### config.mk
export PLATFORM = asap7
export DESIGN_NAME = traffic_phase_sequencer
export DESIGN_NICKNAME = d
export VERILOG_FILES = /design/src/rtl/traffic_phase_sequencer.sv
export SDC_FILE = /design/constraint.sdc
export NUM_CORES = 1
export LEC_CHECK = 0
export BUFFER_PORTS_ARGS = -buffer_cell BUFx2_ASAP7_75t_R
export CAP_MARGIN = 25
export CORE_MARGIN = 1
export CORE_UTILIZATION = 40
export CORNER = BC
export CTS_BUF_LIST = BUFx8_ASAP7_75t_R
export CTS_CLUSTER_DIAMETER = 50
export DETAILED_ROUTE_END_ITERATION = 6
export PLACE_DENSITY = 0.74
export SLEW_MARGIN = 20
export SYNTH_ARGS = -nofsm -noshare
export SYNTH_HDL_FRONTEND = slang
export SYNTH_SLANG_ARGS = --single-unit
### constraint.sdc
# times in ps, capacitances in fF
create_clock -name clk -period 470 [get_ports clk]
set_input_delay 94 -clock clk [delete_from_list [all_inputs] [get_ports clk]]
set_output_delay 94 -clock clk [all_outputs]
set_load 1 [all_outputs]
### src/rtl/traffic_phase_sequencer.sv
// Six-phase main/side traffic controller driving a load/down countdown timer.
// Holds main green until a side vehicle or pedestrian request is pending.
module traffic_phase_sequencer #(
  parameter int COUNT_SIZE  = 7,
  parameter int MAIN_MIN    = 30,
  parameter int SIDE_TIME   = 20,
  parameter int YELLOW_TIME = 4,
  parameter int ALLRED_TIME = 2
) (
  input  logic                  clk,
  input  logic                  rst,
  input  logic                  car_waiting,
  input  logic                  ped_request,
  input  logic [COUNT_SIZE-1:0] tmr_count,
  output logic                  tmr_load,
  output logic [COUNT_SIZE-1:0] tmr_load_val,
  output logic                  tmr_down,
  output logic [2:0]            main_light,
  output logic [2:0]            side_light,
  output logic                  walk,
  output logic [2:0]            phase
);

  typedef enum logic [2:0] {
    MAIN_GREEN  = 3'd0,
    MAIN_YELLOW = 3'd1,
    ALLRED_A    = 3'd2,
    SIDE_GREEN  = 3'd3,
    SIDE_YELLOW = 3'd4,
    ALLRED_B    = 3'd5
  } state_t;

  localparam logic [COUNT_SIZE-1:0] MAIN_V   = COUNT_SIZE'(MAIN_MIN);
  localparam logic [COUNT_SIZE-1:0] SIDE_V   = COUNT_SIZE'(SIDE_TIME);
  localparam logic [COUNT_SIZE-1:0] YELLOW_V = COUNT_SIZE'(YELLOW_TIME);
  localparam logic [COUNT_SIZE-1:0] ALLRED_V = COUNT_SIZE'(ALLRED_TIME);

  state_t state;
  state_t nxt;
  logic   entry;
  logic   ped_pending;
  logic   walk_q;
  logic   expiry;
  logic   enter_side;
  logic   leave_side;

  // the load cycle still shows the previous phase's zero, so mask it
  assign expiry     = !entry && (tmr_count == '0);
  assign enter_side = (nxt == SIDE_GREEN) && (state != SIDE_GREEN);
  assign leave_side = (state == SIDE_GREEN) && (nxt != SIDE_GREEN);

  // next phase: main green waits for a request, the rest advance on expiry
  always_comb begin
    nxt = state;
    case (state)
      MAIN_GREEN:
        if (expiry && (car_waiting || ped_pending)) nxt = MAIN_YELLOW;
      MAIN_YELLOW: if (expiry) nxt = ALLRED_A;
      ALLRED_A:    if (expiry) nxt = SIDE_GREEN;
      SIDE_GREEN:  if (expiry) nxt = SIDE_YELLOW;
      SIDE_YELLOW: if (expiry) nxt = ALLRED_B;
      ALLRED_B:    if (expiry) nxt = MAIN_GREEN;
      default:     nxt = ALLRED_B;
    endcase
  end

  // phase, entry flag, pending pedestrian request and walk registers
  always_ff @(posedge clk or negedge rst) begin
    if (!rst) begin
      state       <= ALLRED_B;
      entry       <= 1'b1;
      ped_pending <= 1'b0;
      walk_q      <= 1'b0;
    end else begin
      state <= nxt;
      entry <= (nxt != state);
      if (ped_request)
        ped_pending <= 1'b1;
      else if (enter_side)
        ped_pending <= 1'b0;
      if (enter_side)
        walk_q <= ped_pending | ped_request;
      else if (leave_side || state != SIDE_GREEN)
        walk_q <= 1'b0;
    end
  end

  // timer handshake and light decode from the registered phase
  always_comb begin
    tmr_load     = entry;
    tmr_down     = !entry;
    tmr_load_val = ALLRED_V;
    main_light   = 3'b100;
    side_light   = 3'b100;
    case (state)
      MAIN_GREEN:  begin tmr_load_val = MAIN_V;   main_light = 3'b001; end
      MAIN_YELLOW: begin tmr_load_val = YELLOW_V; main_light = 3'b010; end
      SIDE_GREEN:  begin tmr_load_val = SIDE_V;   side_light = 3'b001; end
      SIDE_YELLOW: begin tmr_load_val = YELLOW_V; side_light = 3'b010; end
      default:     tmr_load_val = ALLRED_V;
    endcase
  end

  assign walk  = walk_q;
  assign phase = state;

endmodule

==> metrics.txt, run 1 <==
CTS root buf BUFx8; syn avg cell area 0.120 um^2; Starting DRT DRC Count 1; Core Rows 14; clock sinks 6; max_cap viols 0; period utilization 58.0%; Synth Instances 54; RSZ-0062 raised after global routing no; endpoints failing setup 0; ys flop type DFFASRHQNx1; GRT overflow 0; H-tree levels 1; critical path capture point type output port; Final Critical Period 273 ps; vias in the first global route 548; vias per std cell 5.02; Max Transition Viols Final 0; die width 6.03 um; Detail Placement HPWL 115 um; Max IR drop VDD 1.88 mV; number of gates resized after cts 0; worst path arrival time 179 ps; critical path startpoint category flop; Pwr per Cell Area 9210 nW/um^2; Synth cell types 24; starting density of the core 43.1%; GRT Overall Usage 4.88%; via count 547; TritonRoute pass-1 iters 2; first-pass GRT wire length 216 um; Fin Clk Skew 0.473 ps; Nets 94; Worst Hold Class reg2reg; CTS tree built; Max Fclk 3670 MHz; Post-Synthesis Cell Area 6.50 um^2; largest family of logic cells by synthesized area simple AND/OR/NAND/NOR gates; pin count of the biggest net entering global routing 11; Tightest Pin Transition 75.3 ps; status finished, final reports clean; Simple-Gate Fraction of Synth Area 27.8%; synthesized flop and latch total 6; Synth top area share 35.0%; Remaining DRCs 0; Yosys warning count 1; Clock Path Buffers 2; Routed WL 137 um; adder-cell share of the synthesized area 0%; fill cell count 84; XOR/XNOR share of the synthesized area 0%; share of layout cells above drive strength 1 45.7%; worst skew pair latency 31 ps; most area-hungry cell type in the Yosys netlist DFFASRHQNx1; post-synthesis compound-gate area fraction 16.4%; Final ANT Viol Nets 0; final hold violations 0; Die H 6.03 um; CTS Buf Count 3; RePlAce Congestion 0.499; Ports 30; sequential share of the synthesized area 35.0%; CTS clk-pin slew, worst paths 7 ps; critical path fanouts, max 8; ys async rst share 100%; relative slew slack 76.5%; Worst Path Required 376 ps; ant diodes 0; Leakage 4.83 nW; Setup CP Type reg2out; CORE AREA 15.1 um^2; synthesis-to-finish area growth 41.2%; CTS Hold Buffers Added 0; Sum Neg Setup Slack 0 ps; post-placement setup slack 228 ps; PnR worst setup slack 197 ps; top area cells in the synthesized netlist DFFASRHQNx1, AND3x1, BUFx2; Die ar. 36.4 um^2; wire length per cell 1.26 um; Post-CTS Setup Inserts 0; IO Port Bufs 26
-- critical path, stage by stage (launching register included) --
cell and delay [ps]:
DFFASRHQNx1 63, INVx2 24, AND3x1 29, OR2x2 17, BUFx2 13
-- synth_stat cells, types with 2 or more instances --
cell type / count
BUFx6f: 2
OA21x2: 2
NAND2x1: 4
INVx1: 4
INVx2: 4
OAI21x1: 2
BUFx2: 5
OR4x1: 2
NOR2x1: 3
DFFASRHQNx1: 6
AO21x1: 3
AND3x1: 5
-- state kept, by name (all words and copies together), names as in the netlist --
| name | cells |
|---|---|
| phase | 3 |
| ped_pending | 1 |
| tmr_load | 1 |
| walk | 1 |
-- area by class of cell --
cell class	count	area [um^2]	share of cell area (%)
tie	9	0.394	4.29
clock buffer	3	0.525	5.71
sequential	6	2.27	24.8
inverter	8	0.408	4.44
multi-input combinational	29	2.87	31.3
tap	28	0.816	8.89
timing repair buffer	26	1.90	20.6
-- cell usage in the layout (no fill, tap or decap) --
cell and count:
BUFx2 26, OR5x1 1, OA21x2 2, AO21x1 3, AOI21x1 1, AND3x1 5
TIELOx1 3, NAND2x1 4, AO21x2 1, OR4x1 2, AND4x1 1, BUFx8 3
TIEHIx1 6, INVx1 4, OR2x2 1, OR3x1 1, OAI21x1 2, DFFASRHQNx1 6
NOR3x1 1, INVx2 4, NOR2x1 3, AO221x1 1
-- worst paths after layout --
kind	to	depth (start not counted)	slack, ps	startpoint
max	tmr_load_val[4]	4	197	phase[0]
min	ped_pending	2	54	ped_pending
max reg2reg	walk	4	307	phase[0]
min reg2reg	ped_pending	2	54	ped_pending
max in group asynchronous	phase[2]	1	391	rst
min in group asynchronous	phase[1]	1	61	rst
-- cells by family (layout without fill, tap and decap cells) --
group,count (synthesis),in the layout
buf+inv,17,37
other cells,2,9
flops,6,6
simple gates,19,19
compound gates,10,10
-- per-layer routing --
layer	vias up	wire, um	track usage, %
M1	216	-	-
M3	43	62	10.1
M4	16	22	3.46
M7	-	0	0
M6	0	0	0
M2	272	40	7.81
M5	0	11	2.70
-- report_power, final --
part	internal, W	switching [W]
Combinational	0.0000152	0.0000136
Sequential	0.0000148	0.00000431
Clock	0.0000287	0.00000801
Total	0.0000587	0.0000259
-- metrics by stage --
step	hold slack [ps]	util (%)	total power [W]	cells	area, um^2
global placement	53.3	57.3	0.0000481	106	8.66
finish	54.0	60.8	0.0000846	109	9.19
floorplan	49.6	-	0.0000388	61	6.81
detailed placement	53.3	57.3	0.0000482	106	8.66
CTS	54.0	60.8	0.0000848	109	9.19
global route	55.9	60.8	0.0000869	109	9.19
Power figures use the tool's default switching activity.
==> inputs of run 2 (changes only) <==
- PLACE_DENSITY: 0.74 -> 0.76
- clock period: 470 -> 240 ps (I/O delays scaled with it)
==> metrics.txt, run 2 (synthesized netlist as in run 1, its figures left out) <==
RSZ-0062 raised after global routing no (unchanged); CP delay by family, top flip-flops (unchanged); critical path startpoint category flop (unchanged); Max IR drop VDD 3.72 mV (was 1.88 mV); CP cell instances AND3x1, OR2x2, BUFx2 (was INVx2, AND3x1, OR2x2, BUFx2); ant diodes 0 (unchanged); Clk pwr share 42.6% (was 43.4%); Crit path largest cell delay 68 ps (was 63 ps); GRT overflow 0 (unchanged); commonest non-fill, non-tap cell in the layout BUFx2 (unchanged); CTS tree built (unchanged); Clock Path Buffers 2 (unchanged); Leakage 5.07 nW (was 4.83 nW); final core occ 62.0% (was 60.8%); worst path arrival time 163 ps (was 179 ps); Die ar. 36.4 um^2 (unchanged); Detail Placement HPWL 121 um (was 115 um); synthesis-to-finish area growth 43.9% (was 41.2%); final hold violations 0 (unchanged); worst skew pair latency 31 ps (about the same); CTS Hold Buffers Added 0 (unchanged); first-pass GRT wire length 235 um (was 216 um); Worst Path Required 192 ps (was 376 ps); CTS Buf Count 3 (unchanged); vias in the first global route 561 (was 548); relative slew slack 77.9% (was 76.5%); most frequent cells in the layout BUFx2, DFFASRHQNx1, TIEHIx1, AND3x1 (unchanged); CP Buf/Inv Count 1 (was 2); Max Transition Viols Final 0 (unchanged); endpoints failing setup 0 (unchanged); Sequential Power Share 19.6% (was 22.6%); share of layout cells above drive strength 1 47.0% (was 45.7%); H-tree levels 1 (unchanged); max FFs per register 3 (unchanged); Max Fclk 4730 MHz; Sw Share 30.4% (was 30.6%); period utilization 88.1%; clock sinks 6 (unchanged); internal power 0.000117 W (was 0.0000587 W); FF+latch area 2.27 um^2 (unchanged); Setup CP Type reg2out (unchanged); starting density of the core 43.1% (unchanged); Starting DRT DRC Count 0 (was 1); TritonRoute pass-1 iters 1 (was 2); Multi-input gate area 2.87 um^2 (unchanged); Tightest Pin Transition 70.6 ps (was 75.3 ps); Ports 30 (unchanged); die width 6.03 um (unchanged); critical path capture point type output port (unchanged); critical path fanouts, max 10 (was 8); CTS root buf BUFx8 (unchanged); pin count of the biggest net entering global routing 11 (unchanged); wire length per cell 1.32 um (was 1.26 um); max_cap viols 0 (unchanged); Die H 6.03 um (unchanged); number of gates resized after cts 0 (unchanged); vias per std cell 5.17 (was 5.02); via count 574 (was 547); Remaining DRCs 0 (unchanged); Nets 96 (was 94); Min Hold Slack 15.4 ps (was 54.0 ps); Pwr per Cell Area 18000 nW/um^2 (was 9210 nW/um^2); status finished, final reports clean (unchanged); Sw Pwr 0.0000513 W (was 0.0000259 W); Final Critical Period 211 ps; Worst Hold Class in2async (was reg2reg); IO Port Bufs 26 (unchanged); RePlAce Congestion 0.494 (was 0.499); CORE AREA 15.1 um^2 (unchanged); Routed WL 146 um (was 137 um); Final ANT Viol Nets 0 (unchanged); CTS clk-pin slew, worst paths 7 ps (about the same); Fin Clk Skew 0.420 ps (was 0.473 ps); slowest cell on the critical path DFFASRHQNx1 (unchanged); GRT Overall Usage 5.47% (was 4.88%); Core Rows 14 (unchanged); Post-CTS Setup Inserts 0 (unchanged); fill cell count 93 (was 84); Sum Neg Setup Slack 0 ps (unchanged); Logic pwr share 37.8% (was 34.0%)
==> run 2: worst paths after layout <==
path | from | end | slack [ps] | cells past startpoint
min in group clk | ped_request | ped_pending | 31 | 2
setup / recovery | phase[2] | tmr_load_val[4] | 29 | 3
max in group asynchronous | rst | phase[0] | 206 | 1
hold / removal | rst | ped_pending | 15 | 1
setup reg to reg | tmr_load | phase[1] | 84 | 4
hold reg to reg | ped_pending | ped_pending | 56 | 2
==> run 2: metrics by stage <==
stage	cell area (um^2)	worst slack [ps]	instances	power [W]
floorplan	6.81	68.0	61	0.0000760
global placement	8.84	46.5	108	0.0000971
detailed placement	8.84	44.6	108	0.0000974
CTS	9.36	28.2	111	0.000170
global route	9.36	25.1	111	0.000174
finish	9.36	28.6	111	0.000169
==> run 2: power groups by stage <==
stage / registers (W) / clock network [W] / logic [W]
after floorplan: 0.0000305 / 0 / 0.0000454
after global placement: 0.0000334 / 0 / 0.0000637
after detailed placement: 0.0000333 / 0 / 0.0000641
after CTS: 0.0000330 / 0.0000720 / 0.0000645
after global routing: 0.0000332 / 0.0000743 / 0.0000670
final: 0.0000330 / 0.0000719 / 0.0000638
==> run 2: final cells by class <==
cell class | count | share of cell area [%]
Sequential cell | 6 | 24.3
Multi-Input combinational cell | 29 | 30.7
Timing Repair Buffer | 28 | 22.1
Inverter | 8 | 4.36
Clock buffer | 3 | 5.61
Tap cell | 28 | 8.72
Tie cell | 9 | 4.21
==> run 2: layer usage <==
layer  GRT usage (%)  routed length, um  up-vias
M7                 0                  0        -
M6                 0                  0        0
M5              2.94                 11        0
M4              3.22                 20       19
M3              10.2                 65       53
M2              10.6                 48      282
M1                 -                  -      220
